==> config.mk <==
export PLATFORM = asap7
export DESIGN_NAME = mmio_memory_controller
export DESIGN_NICKNAME = d
export VERILOG_FILES = /design/src/rtl/mmio_memory_controller.sv
export SDC_FILE = /design/constraint.sdc
export NUM_CORES = 1
export LEC_CHECK = 0
export ABC_CLOCK_PERIOD_IN_PS = 255
export BUFFER_PORTS_ARGS = -buffer_cell BUFx2_ASAP7_75t_R
export CAP_MARGIN = 10
export CELL_PAD_IN_SITES_DETAIL_PLACEMENT = 1
export CELL_PAD_IN_SITES_GLOBAL_PLACEMENT = 2
export CORE_MARGIN = 1
export CORE_UTILIZATION = 33
export CORNER = TC
export DETAILED_ROUTE_END_ITERATION = 16
export PLACE_DENSITY_LB_ADDON = 0.3
export REMOVE_ABC_BUFFERS = 1
export SLEW_MARGIN = 20
export SYNTH_ARGS = -nofsm -noshare
export SYNTH_HDL_FRONTEND = slang
export SYNTH_SLANG_ARGS = --single-unit
==> constraint.sdc <==
# times in ps, capacitances in fF
create_clock -name Clk -period 255 [get_ports Clk]
set_input_delay 38.25 -clock Clk [delete_from_list [all_inputs] [get_ports Clk]]
set_output_delay 38.25 -clock Clk [all_outputs]
set_load 3 [all_outputs]
==> src/rtl/mmio_memory_controller.sv <==
// eLC-3 memory control unit: SRAM wait-state handshake plus memory-mapped keyboard FIFO and display.
// Optional macro MMIO_TIMER_EN adds a free-running cycle counter at IO_BASE+8.
module mmio_memory_controller #(
  parameter int unsigned          DATA_W    = 16,
  parameter int unsigned          ADDR_W    = 16,
  parameter logic [ADDR_W-1:0]    IO_BASE   = ADDR_W'(16'hFE00),
  parameter int unsigned          SRAM_WAIT = 1,
  parameter int unsigned          KB_DEPTH  = 4
) (
  input  logic              Clk,
  input  logic              Reset,
  input  logic              MIO_EN,
  input  logic              R_W,
  input  logic [ADDR_W-1:0] Address,
  input  logic [DATA_W-1:0] Data_FromCPU,
  output logic [DATA_W-1:0] Data_ToCPU,
  output logic              Mem_R,
  input  logic [DATA_W-1:0] Data_FromSRAM,
  output logic [DATA_W-1:0] Data_ToSRAM,
  output logic              Mem_CE,
  output logic              Mem_OE,
  output logic              Mem_WE,
  output logic              Mem_LB,
  output logic              Mem_UB,
  input  logic              Kb_Valid,
  input  logic [7:0]        Kb_Data,
  output logic [DATA_W-1:0] Data_ToVideo,
  output logic              Video_Valid,
  input  logic              Video_Ack,
  output logic              Kb_Int
);

  localparam int unsigned CNT_W = 4;
  localparam int unsigned PTR_W = (KB_DEPTH > 1) ? $clog2(KB_DEPTH) : 1;
  localparam int unsigned LVL_W = PTR_W + 1;

  localparam logic [ADDR_W-1:0] A_KBSR = IO_BASE;
  localparam logic [ADDR_W-1:0] A_KBDR = IO_BASE + ADDR_W'(2);
  localparam logic [ADDR_W-1:0] A_DSR  = IO_BASE + ADDR_W'(4);
  localparam logic [ADDR_W-1:0] A_DDR  = IO_BASE + ADDR_W'(6);
`ifdef MMIO_TIMER_EN
  localparam logic [ADDR_W-1:0] A_TMR  = IO_BASE + ADDR_W'(8);
`endif

  typedef enum logic [1:0] {S_IDLE, S_ACCESS, S_DONE} state_t;

  state_t              r_state;
  logic [CNT_W-1:0]    r_cnt;
  logic                r_rw;
  logic [DATA_W-1:0]   r_wdata;
  logic [DATA_W-1:0]   r_data_to_cpu;
  logic                r_mem_r;
  logic                r_mem_ce;
  logic                r_mem_oe;
  logic                r_mem_we;
  logic                r_sel_kbsr;
  logic                r_sel_kbdr;
  logic                r_sel_ddr;
  logic                r_pop_pend;

  logic [7:0]          r_fifo [KB_DEPTH];
  logic [PTR_W-1:0]    r_wr_ptr;
  logic [PTR_W-1:0]    r_rd_ptr;
  logic [LVL_W-1:0]    r_level;
  logic                r_ie;
  logic                r_ovf;
  logic                r_kb_int;

  logic [DATA_W-1:0]   r_ddr;
  logic                r_video_valid;

  logic                w_sel_kbsr;
  logic                w_sel_kbdr;
  logic                w_sel_dsr;
  logic                w_sel_ddr;
  logic                w_is_io;
  logic                w_kb_nonempty;
  logic                w_kb_full;
  logic                w_push;
  logic                w_pop;
  logic                w_ovf_set;
  logic                w_done;
  logic [DATA_W-1:0]   w_io_rdata;

`ifdef MMIO_TIMER_EN
  logic                w_sel_tmr;
  logic                r_sel_tmr;
  logic [DATA_W-1:0]   r_timer;
`endif

  // Address decode: only exact register addresses are I/O, everything else is SRAM
  assign w_sel_kbsr = (Address == A_KBSR);
  assign w_sel_kbdr = (Address == A_KBDR);
  assign w_sel_dsr  = (Address == A_DSR);
  assign w_sel_ddr  = (Address == A_DDR);
`ifdef MMIO_TIMER_EN
  assign w_sel_tmr  = (Address == A_TMR);
  assign w_is_io    = w_sel_kbsr | w_sel_kbdr | w_sel_dsr | w_sel_ddr | w_sel_tmr;
`else
  assign w_is_io    = w_sel_kbsr | w_sel_kbdr | w_sel_dsr | w_sel_ddr;
`endif

  assign w_kb_nonempty = (r_level != '0);
  assign w_kb_full     = (r_level == LVL_W'(KB_DEPTH));
  assign w_done        = (r_state == S_DONE);
  // A pop frees a slot in the same cycle, so a simultaneous push into a full FIFO is accepted
  assign w_pop         = w_done & r_pop_pend;
  assign w_push        = Kb_Valid & (~w_kb_full | w_pop);
  assign w_ovf_set     = Kb_Valid & w_kb_full & ~w_pop;

  // I/O read data, captured at request time
  always_comb begin
    w_io_rdata = '0;
    if (w_sel_kbsr) begin
      w_io_rdata[15] = w_kb_nonempty;
      w_io_rdata[14] = r_ie;
      w_io_rdata[0]  = r_ovf;
    end else if (w_sel_kbdr) begin
      w_io_rdata[7:0] = w_kb_nonempty ? r_fifo[r_rd_ptr] : 8'h00;
    end else if (w_sel_dsr) begin
      w_io_rdata[15] = ~r_video_valid;
    end else if (w_sel_ddr) begin
      w_io_rdata = r_ddr;
    end
`ifdef MMIO_TIMER_EN
    else if (w_sel_tmr) begin
      w_io_rdata = r_timer;
    end
`endif
  end

  // Access sequencer: IDLE -> (ACCESS x SRAM_WAIT) -> DONE -> IDLE
  always_ff @(posedge Clk or posedge Reset) begin
    if (Reset) begin
      r_state       <= S_IDLE;
      r_cnt         <= '0;
      r_rw          <= 1'b0;
      r_wdata       <= '0;
      r_data_to_cpu <= '0;
      r_mem_r       <= 1'b0;
      r_mem_ce      <= 1'b0;
      r_mem_oe      <= 1'b0;
      r_mem_we      <= 1'b0;
      r_sel_kbsr    <= 1'b0;
      r_sel_kbdr    <= 1'b0;
      r_sel_ddr     <= 1'b0;
      r_pop_pend    <= 1'b0;
`ifdef MMIO_TIMER_EN
      r_sel_tmr     <= 1'b0;
`endif
    end else begin
      r_mem_r <= 1'b0;
      case (r_state)
        S_IDLE: begin
          if (MIO_EN) begin
            r_rw       <= R_W;
            r_wdata    <= Data_FromCPU;
            r_sel_kbsr <= w_sel_kbsr;
            r_sel_kbdr <= w_sel_kbdr;
            r_sel_ddr  <= w_sel_ddr;
            r_pop_pend <= w_sel_kbdr & ~R_W & w_kb_nonempty;
`ifdef MMIO_TIMER_EN
            r_sel_tmr  <= w_sel_tmr;
`endif
            if (w_is_io) begin
              r_state <= S_DONE;
              r_mem_r <= 1'b1;
              if (!R_W) r_data_to_cpu <= w_io_rdata;
            end else begin
              r_state  <= S_ACCESS;
              r_cnt    <= CNT_W'(SRAM_WAIT - 1);
              r_mem_ce <= 1'b1;
              r_mem_oe <= ~R_W;
              r_mem_we <= R_W;
            end
          end
        end
        S_ACCESS: begin
          if (r_cnt == '0) begin
            r_state  <= S_DONE;
            r_mem_r  <= 1'b1;
            r_mem_ce <= 1'b0;
            r_mem_oe <= 1'b0;
            r_mem_we <= 1'b0;
            if (!r_rw) r_data_to_cpu <= Data_FromSRAM;
          end else begin
            r_cnt <= r_cnt - CNT_W'(1);
          end
        end
        S_DONE: begin
          r_state <= S_IDLE;
        end
        default: begin
          r_state <= S_IDLE;
        end
      endcase
    end
  end

  always_ff @(posedge Clk) begin
    if (w_push) r_fifo[r_wr_ptr] <= Kb_Data;
  end

  // Keyboard FIFO pointers, status bits and interrupt
  always_ff @(posedge Clk or posedge Reset) begin
    if (Reset) begin
      r_wr_ptr <= '0;
      r_rd_ptr <= '0;
      r_level  <= '0;
      r_ie     <= 1'b0;
      r_ovf    <= 1'b0;
      r_kb_int <= 1'b0;
    end else begin
      if (w_push) r_wr_ptr <= r_wr_ptr + PTR_W'(1);
      if (w_pop)  r_rd_ptr <= r_rd_ptr + PTR_W'(1);
      case ({w_push, w_pop})
        2'b10:   r_level <= r_level + LVL_W'(1);
        2'b01:   r_level <= r_level - LVL_W'(1);
        default: r_level <= r_level;
      endcase
      if (w_done && r_rw && r_sel_kbsr) begin
        r_ie  <= r_wdata[14];
        r_ovf <= 1'b0;
      end else if (w_ovf_set) begin
        r_ovf <= 1'b1;
      end
      r_kb_int <= r_ie & w_kb_nonempty;
    end
  end

  // Display channel: a DDR write beats a same-cycle acknowledge
  always_ff @(posedge Clk or posedge Reset) begin
    if (Reset) begin
      r_ddr         <= '0;
      r_video_valid <= 1'b0;
    end else if (w_done && r_rw && r_sel_ddr) begin
      r_ddr         <= r_wdata;
      r_video_valid <= 1'b1;
    end else if (Video_Ack && r_video_valid) begin
      r_video_valid <= 1'b0;
    end
  end

`ifdef MMIO_TIMER_EN
  always_ff @(posedge Clk or posedge Reset) begin
    if (Reset) begin
      r_timer <= '0;
    end else if (w_done && r_rw && r_sel_tmr) begin
      r_timer <= r_wdata;
    end else begin
      r_timer <= r_timer + DATA_W'(1);
    end
  end
`endif

  assign Data_ToCPU   = r_data_to_cpu;
  assign Mem_R        = r_mem_r;
  assign Data_ToSRAM  = r_wdata;
  assign Mem_CE       = r_mem_ce;
  assign Mem_OE       = r_mem_oe;
  assign Mem_WE       = r_mem_we;
  assign Mem_LB       = 1'b1;
  assign Mem_UB       = 1'b1;
  assign Data_ToVideo = r_ddr;
  assign Video_Valid  = r_video_valid;
  assign Kb_Int       = r_kb_int;

endmodule

# == Word-level counts from Yosys, hierarchy flattened ==
# Memory sizes are Yosys's and may differ from the RTL's.
# Cells that the tools add are included.
# word_totals
regBits,73
ramBits,32
in_bits,62
output_inout_bits,56
wordCells,117
mem_count,1
# memory_table
memory,depth,word_bits,read_ports,rd_ports_with_merged_regs,wr,line,text
r_fifo,4,8,1,0,1,61,logic [7:0] r_fifo [KB_DEPTH];
# classes
n_addsub,5
eq_ne,16
n_mux,44
n_bitwise,15
reduce_logical,16
# op_table
op,count
$mux 16,6
$eq 16x16->1 const B,4
$pmux 16 s2,1
$mux 8,3
$mux 1,18
$mux 15,1
$ne 2x2->1 const B,7
$mux 13,1
$mux 4,3
$mux 2,4
$pmux 1 s2,4
$pmux 4 s2,1
$reduce_and 4->1,2
$reduce_bool 2->1,4
$and 1x1->1,7
$pmux 3 s2,1
$reduce_and 6->1,1
$add 2x1->2 const B,2
$eq 2x1->1 const B,2
$eq 2x2->1 const B,2
$logic_and 1x1->1,4
$logic_not 4->1,1
$not 1->1,4
$or 1x1->1,4
other kinds (8),9

# == Depth between registers and ports, before layout ==
# Gate-level depths: netlist (run 1).
# logic_depth
ltp_word,9
mapped_depth,8
depth_no_buf,5

# == Worst setup path after synthesis (run 1) ==
# OpenSTA, ideal clock, no wires.
# synth_path
kind,reg-to-reg
from,register r_level[0]
to,memory r_fifo[1][0]
setup_time_ps,20.1
arrival_time_ps,235.5
required_ps,234.9
setup_slack_ps,-0.6
path_stages_with_launch,8
path_buffers,2
synth_period_minus_slack_ps,255.6
path_cell_list,DFFASRHQNx1 > AND2x2 > NAND2x1 > OA211x2 > BUFx6f > BUFx6f > AND3x1 > AO21x1
# synth_via
elab_chain_cells,6
# synth_rtl
item,line,text
"start, declared",64,logic [LVL_W-1:0] r_level;
"start signal, assigned",217,2'b10: r_level <= r_level + LVL_W'(1);
"start signal, assigned",218,2'b01: r_level <= r_level - LVL_W'(1);
"start signal, assigned",219,default: r_level <= r_level;
$eq 3x3->1,104,assign w_kb_full = (r_level == LVL_W'(KB_DEPTH));
$not 1->1,108,assign w_push = Kb_Valid & (~w_kb_full | w_pop);
$or 1x1->1,108,
$and 1x1->1,108,
$mux 1,201,if (w_push) r_fifo[r_wr_ptr] <= Kb_Data;
$mux 1 (implied by the code),201,
"end, declared",61,
# Every way passes these cells.

# == Worst setup path after layout (run 1) ==
# layout_path
from,register r_state[1]
to,memory r_fifo[3][7]
# layout_via
elab_chain_cells,6
# layout_rtl
item,line,text
"start, declared",47,state_t r_state;
"start signal, assigned",135,r_state <= S_IDLE;
"start signal, assigned",166,r_state <= S_DONE;
"start signal, assigned",170,r_state <= S_ACCESS;
$eq 2x2->1,105,assign w_done = (r_state == S_DONE);
$and 1x1->1,107,assign w_pop = w_done & r_pop_pend;
$or 1x1->1,108,
$and 1x1->1,108,
$mux 1,201,
$mux 1 (implied by the code),201,
# Every way passes these cells.

==> key figures, run 1 <==
Outcome
  • Status: finished with violations
  • Failing checks: negative setup slack

Global routing
  • Total grt overflow: 0
  • GRT Resource Usage Total: 8.13%
  • Number of global-route vias before repair: 5930
  • Largest net degree at the start of global routing: 35
  • First-pass GRT wire length: 3090 um

Worst setup path
  • Critical Path RT: 313 ps
  • Crit. End Element: flip-flop
  • Crit path buffers/inverters: 2
  • Critical path peak fanout: 8
  • Crit path max-delay cell type: DFFASRHQNx1
  • Top delay family on crit path: compound AO/OA/AOI/OAI gates
  • Max incr delay on CP: 63 ps
  • CP Launch Type: flip-flop
  • Critical-path cell list: BUFx6f > INVx3 > AND3x4 > OA211x2 > NAND2x1 > AO21x2
  • Crit path DAT: 315 ps
  • CP Class: flip-flop to flip-flop

Pwr
  • Pwr per Cell Area: 20200 nW/um^2
  • Leakage Power: 80.4 nW
  • VDD IR max: 5060 uV

Clock network
  • Worst-path clk slew: 32 ps
  • Max Root-Sink Buffers: 2
  • Total CTS buffers: 9
  • CTS root buf: BUFx4
  • Later-pin clock latency in the skew report: 69 ps
  • Clock Sinks: 105
  • CTS tree: built
  • H-tree levels: 3

Route
  • DR iter-0 viols: 122
  • Antenna Nets Post-Route: 0
  • Via count: 6106
  • WL final: 2040 um
  • Vias/cell: 6.47
  • Routed WL per cell: 2.16 um
  • Detailed-route DRC error count: 0
  • Drt first pass iters: 3

Die
  • Initial core utilization: 33.6%
  • DIE WIDTH: 17.3 um
  • Core region area: 231 sq um
  • IO Pins: 118
  • Die ar.: 300 sq um
  • Die Span Y: 17.3 um
  • Rows: 56

Timing
  • Final worst-path cycle share: 101%
  • Final min period: 257 ps
  • Measured slew at the worst slew-check pin: 104 ps
  • Setup violators final: 10
  • F_max: 3880 MHz
  • Worst Slack Setup Final: -2.46 ps
  • Max-slew violations: 0
  • Headroom to the max-slew limit: 67.6%
  • Setup TNS Final: -9.41 ps
  • RSZ-0062 raised after global routing: yes
  • Worst Clk Skew: 5.99 ps
  • Final Hold Vio Count: 0

Final layout
  • Fillers: 1521
  • Multi-input gate area: 33.2 sq um
  • Nets: 889
  • Commonest non-fill, non-tap cell in the layout: BUFx2
  • Layout Utilization: 43.6%
  • Area Growth Syn to Fin: 30.0%
  • Share of layout cells above drive strength 1: 41.1%
  • Commonest cells after routing, fill and taps aside: BUFx2, INVx1, TIEHIx1, DFFASRHQNx1, AO21x1
  • N_diodes: 0
  • Sequential cell area: 37.0 sq um

Logic synthesis
  • Ys flop type: DFFASRHQNx1
  • Ys async rst share: 69.5%
  • Seq cells post-synth: 105
  • Register area share after synthesis: 47.7%
  • Distinct cells, synth: 40
  • Synth Cell Area: 77.6 sq um
  • Synth Warn #: 1
  • Post-synth top area share: 35.7%
  • Avg Inst Size Synth: 0.138 sq um
  • Cell taking the most area after synthesis: DFFASRHQNx1
  • Top post-synthesis cells by area: DFFASRHQNx1, DFFHQNx1, AO21x1
  • Post-Syn Instances: 564

Placement
  • PortBufs: 115
  • Routability cong.: 0.556
  • Placed wire-length estimate: 1510 um

Hold path
  • Hold WC Path Type: input port to flip-flop

Flow run
  • MaxCap Viol Count: 0
-- worst min-delay path, stage by stage --
cell and delay, ps:
BUFx2 18, AND3x1 16, AO21x1 17
-- final cells by class --
class | instances | area share [%]
clock buffer | 11 | 1.08
clock inverter | 5 | 0.405
inverter | 106 | 4.66
multi-input combinational | 317 | 32.9
sequential | 105 | 36.7
tap | 112 | 3.24
tie | 75 | 3.25
timing repair buffer | 213 | 17.7
-- cells in the mapped netlist, types with 5 or more instances --
master	count
BUFx2	19
AND4x1	10
AO22x2	6
AND3x1	40
NOR2x1	9
OA22x2	9
OR3x1	10
BUFx6f	8
OA21x2	46
INVx1	104
DFFASRHQNx1	73
OR2x2	5
DFFHQNx1	32
BUFx3	7
OA211x2	16
XNOR2x2	7
AO32x1	7
NAND2x1	55
AO21x1	60
-- state kept, by name (all words and copies together) (netlist names), 3 cells and up --
register	flops
Data_ToCPU	16
Data_ToSRAM	16
Data_ToVideo	16
r_cnt	4
r_fifo	32
r_level	3
-- cell families (layout without fill, tap and decap cells) --
kind of cell | count (synthesis) | count (layout) | share of synthesized area, %
AO/OA/AOI/OAI | 167 | 167 | 23.0
AND/OR/NAND/NOR | 143 | 143 | 17.5
buffers and inverters | 141 | 335 | 10.2
flip-flops | 105 | 105 | 47.7
XOR/XNOR | 7 | 7 | 1.45
other | 1 | 75 | 0.0564
-- final timing paths --
kind / endpoint / startpoint / cells past startpoint / slack (ps)
setup / recovery: r_fifo[3][7]$_DFFE_PP_ / r_state[1]$_DFFE_PP0P_ / 6 / -2
hold / removal: r_fifo[1][3]$_DFFE_PP_ / Kb_Data[3] / 3 / 5
setup reg to reg: r_fifo[3][7]$_DFFE_PP_ / r_state[1]$_DFFE_PP0P_ / 6 / -2
hold reg to reg: r_cnt[3]$_DFFE_PP0P_ / r_cnt[3]$_DFFE_PP0P_ / 1 / 56
max in group asynchronous: Data_ToSRAM[7]$_DFFE_PP0P_ / Reset / 5 / 146
min in group asynchronous: Data_ToVideo[10]$_DFFE_PP0P_ / Reset / 4 / 17
-- routing by layer --
metal  GRT usage, %  routed length (um)
M7                0                   0
M6                0                   0
M5             2.64                  79
M4             2.43                 137
M3             16.3                 996
M2             18.4                 827
-- report_power, final --
group	total (mW)	switching, mW	internal (mW)
logic	0.932	0.472	0.460
clock network	0.254	0.170	0.0842
registers	0.846	0.104	0.742
total	2.03	0.745	1.29
-- timing repair --
action | 4_1_cts | 5_1_grt
gates cloned | 1 | 2
hold buffers | 25 | 12
gates resized for setup | 5 | 13
pin swaps | 2 | 12
endpoints found under the hold margin | 36 | 20
setup endpoints to repair | 57 | 50
setup buffers | 8 | 2
-- metrics by stage --
stage	setup WS, ps	hold WS [ps]	instances	total power, mW	cell area (sq um)
finish	-2.46	5.23	944	2.03	101
detailed placement	-25.4	51.5	878	1.76	94.4
CTS	-3.08	0.559	928	2.03	98.9
global placement	-24.6	51.4	878	1.75	94.4
global route	-11.6	-0.442	944	2.11	101
floorplan	-126	33.4	603	1.48	77.5
No activity file was read; power rests on OpenSTA's default activity.
==> run 2: changes to the inputs <==
--- a/config.mk
+++ b/config.mk
@@ -11,7 +11,7 @@
 export CELL_PAD_IN_SITES_DETAIL_PLACEMENT = 1
 export CELL_PAD_IN_SITES_GLOBAL_PLACEMENT = 2
 export CORE_MARGIN = 1
-export CORE_UTILIZATION = 33
+export CORE_UTILIZATION = 25
 export CORNER = TC
 export DETAILED_ROUTE_END_ITERATION = 16
 export PLACE_DENSITY_LB_ADDON = 0.3
==> run 2 against run 1 <==
The flow still finishes with violations (negative setup slack); total power increased by 0.18%; final area is 1.1% higher; critical path depth unchanged; clock-buffer cell count is 1 lower; global-route usage shrank 1.6 points; routed wire length rose by 1.2%; sequential share of layout area fell by 0.40 points; cell count increased by 2.5%; clock power about the same; flip-flop and latch count is the same; first-iteration DRC count shrank 20%; critical path type unchanged; largest power group unchanged.
==> key figures, run 2 (synthesis gave the netlist of run 1 again) <==
Route
  • Vias/cell: 6.23
  • Antenna Nets Post-Route: 0
  • Routed WL per cell: 2.13 um
  • Detailed-route DRC error count: 0
  • Routed wl M3: 975 um
  • Routed M2 length: 849 um
  • WL final: 2060 um
  • DR iter-0 viols: 97
  • WL M4: 118 um
  • Via count: 6030
  • Drt first pass iters: 4

Worst setup path
  • Critical-path cell list: BUFx3 > OR3x1 > OR2x2 > BUFx6f > NAND2x1 > OA21x2
  • Crit. End Element: flip-flop
  • Crit path DAT: 318 ps
  • CP Class: flip-flop to flip-flop
  • CP Launch Type: flip-flop
  • Critical Path RT: 307 ps
  • Crit path buffers/inverters: 2
  • Max incr delay on CP: 71 ps
  • Top delay family on crit path: simple AND/OR/NAND/NOR gates
  • Crit path max-delay cell type: DFFASRHQNx1
  • Critical path peak fanout: 14

Pwr
  • Sw frac: 36.8%
  • P_sw: 749 uW
  • Flop pwr share: 41.4%
  • VDD IR max: 3850 uV
  • Leakage Power: 80.8 nW
  • Pwr per Cell Area: 20000 nW/um^2
  • Total power: 2.04 mW
  • Combinational power share: 45.9%
  • Int Pwr: 1.29 mW
  • Clock network fraction of design power: 12.6%

Global routing
  • Number of global-route vias before repair: 5835
  • Total grt overflow: 0
  • First-pass GRT wire length: 3130 um
  • Largest net degree at the start of global routing: 40
  • GRT Resource Usage Total: 6.48%

Placement
  • Post-Place Cell Area: 95.8 sq um
  • Routability cong.: 0.542
  • PortBufs: 115
  • Placed wire-length estimate: 1570 um

Clock network
  • Total CTS buffers: 9
  • CTS root buf: BUFx4
  • CTS tree: built
  • Max Root-Sink Buffers: 2
  • Clock Sinks: 105
  • Later-pin clock latency in the skew report: 69 ps
  • H-tree levels: 3
  • Worst-path clk slew: 34 ps

Final layout
  • Commonest cells after routing, fill and taps aside: BUFx2, INVx1, TIEHIx1, DFFASRHQNx1, AO21x1
  • Post-route cell area: 102 sq um
  • Multi-input gate area: 33.0 sq um
  • Area Growth Syn to Fin: 31.4%
  • N_diodes: 0
  • Fillers: 1746
  • Nets: 897
  • Most flops, register: r_fifo
  • Share of layout cells above drive strength 1: 41.8%
  • Max reg flops: 32
  • Sequential cell area: 37.0 sq um
  • Commonest non-fill, non-tap cell in the layout: BUFx2

Timing
  • Worst Clk Skew: 6.03 ps
  • Measured slew at the worst slew-check pin: 120 ps
  • Final Hold Vio Count: 0
  • Fin Hold WS: 2.22 ps
  • Headroom to the max-slew limit: 62.4%
  • Setup violators final: 41
  • Max-slew violations: 0
  • F_max: 3750 MHz
  • Final worst-path cycle share: 104%
  • RSZ-0062 raised after global routing: yes
  • Final min period: 266 ps
  • Worst Slack Setup Final: -11.4 ps

Outcome
  • Status: finished with violations
  • Failing checks: negative setup slack

Die
  • IO Pins: 118
  • Die Span Y: 19.6 um
  • Rows: 64
  • Initial core utilization: 25.6%
  • DIE WIDTH: 19.6 um
  • Core region area: 303 sq um
  • Die ar.: 385 sq um

Flow run
  • MaxCap Viol Count: 0

Hold path
  • Hold WC Path Type: input port to async pin
[run 2: changes by cell type in the layout (fill, tap and decap cells not counted), sizes merged]
cell	before	now
BUF	224	231
CKINVDC	0	1
[run 2: routing by layer]
| metal | GRT usage [%] | share of wire, % |
|---|---|---|
| M2 | 14.4 | 41 |
| M4 | 1.83 | 5.7 |
| M3 | 12.9 | 47 |
| M7 | 0 | 0 |
| M5 | 2.45 | 5.8 |
| M6 | 0 | 0 |
[run 2: repair_timing]
action	in CTS	in global routing
setup endpoints to repair	52	67
resized for setup	8	6
setup buffers	3	4
cloned	1	2
pin swaps	3	18
hold buffers	26	16
hold endpoints to repair	42	22
[run 2: through the flow]
step	TNS (ps)	instances	setup slack (ps)	utilization (%)
CTS	-128	947	-8.23	33.0
finish	-243	968	-11.4	33.6
floorplan	-4373	603	-126	-
global route	-654	968	-18.1	33.6
global placement	-162	901	-8.97	31.6
detailed placement	-223	901	-12.5	31.6
[run 2: power groups by stage]
stage          registers (mW)  logic (mW)  clock network (mW)
2_1_floorplan           0.870       0.610                   0
3_3_place_gp            0.862       0.905                   0
3_5_place_dp            0.863       0.911                   0
4_1_cts                 0.846       0.935               0.267
5_1_grt                 0.854       0.987               0.280
6_report                0.843       0.935               0.257
[run 2: worst paths after layout]
kind,endpoint,startpoint,cells after the start,slack [ps]
setup / recovery,Data_ToVideo[6]$_DFFE_PP0P_,r_state[1]$_DFFE_PP0P_,6,-11
hold / removal,Data_ToSRAM[13]$_DFFE_PP0P_,Reset,3,2
setup reg to reg,Data_ToVideo[6]$_DFFE_PP0P_,r_state[1]$_DFFE_PP0P_,6,-11
hold reg to reg,Mem_CE$_DFFE_PP0P_,Mem_CE$_DFFE_PP0P_,1,55
max in group asynchronous,r_rw$_DFFE_PP0P_,Reset,4,158
min in group Clk,r_fifo[2][5]$_DFFE_PP_,Kb_Data[5],3,5
[run 2: final cells by class]
| cell class | instances | share of cell area, % |
|---|---|---|
| well taps | 128 | 3.66 |
| inverters | 106 | 4.62 |
| clock buffers | 10 | 1.02 |
| tie cells | 75 | 3.22 |
| flip-flops and latches | 105 | 36.3 |
| repair buffers | 221 | 18.1 |
| multi-input cells | 317 | 32.3 |
| clock inverters | 6 | 0.729 |
[run 2: worst min-delay path: cells and delay by family]
| family | cells | cell delay [ps] |
|---|---|---|
| buffers and inverters | 3 | 74 |
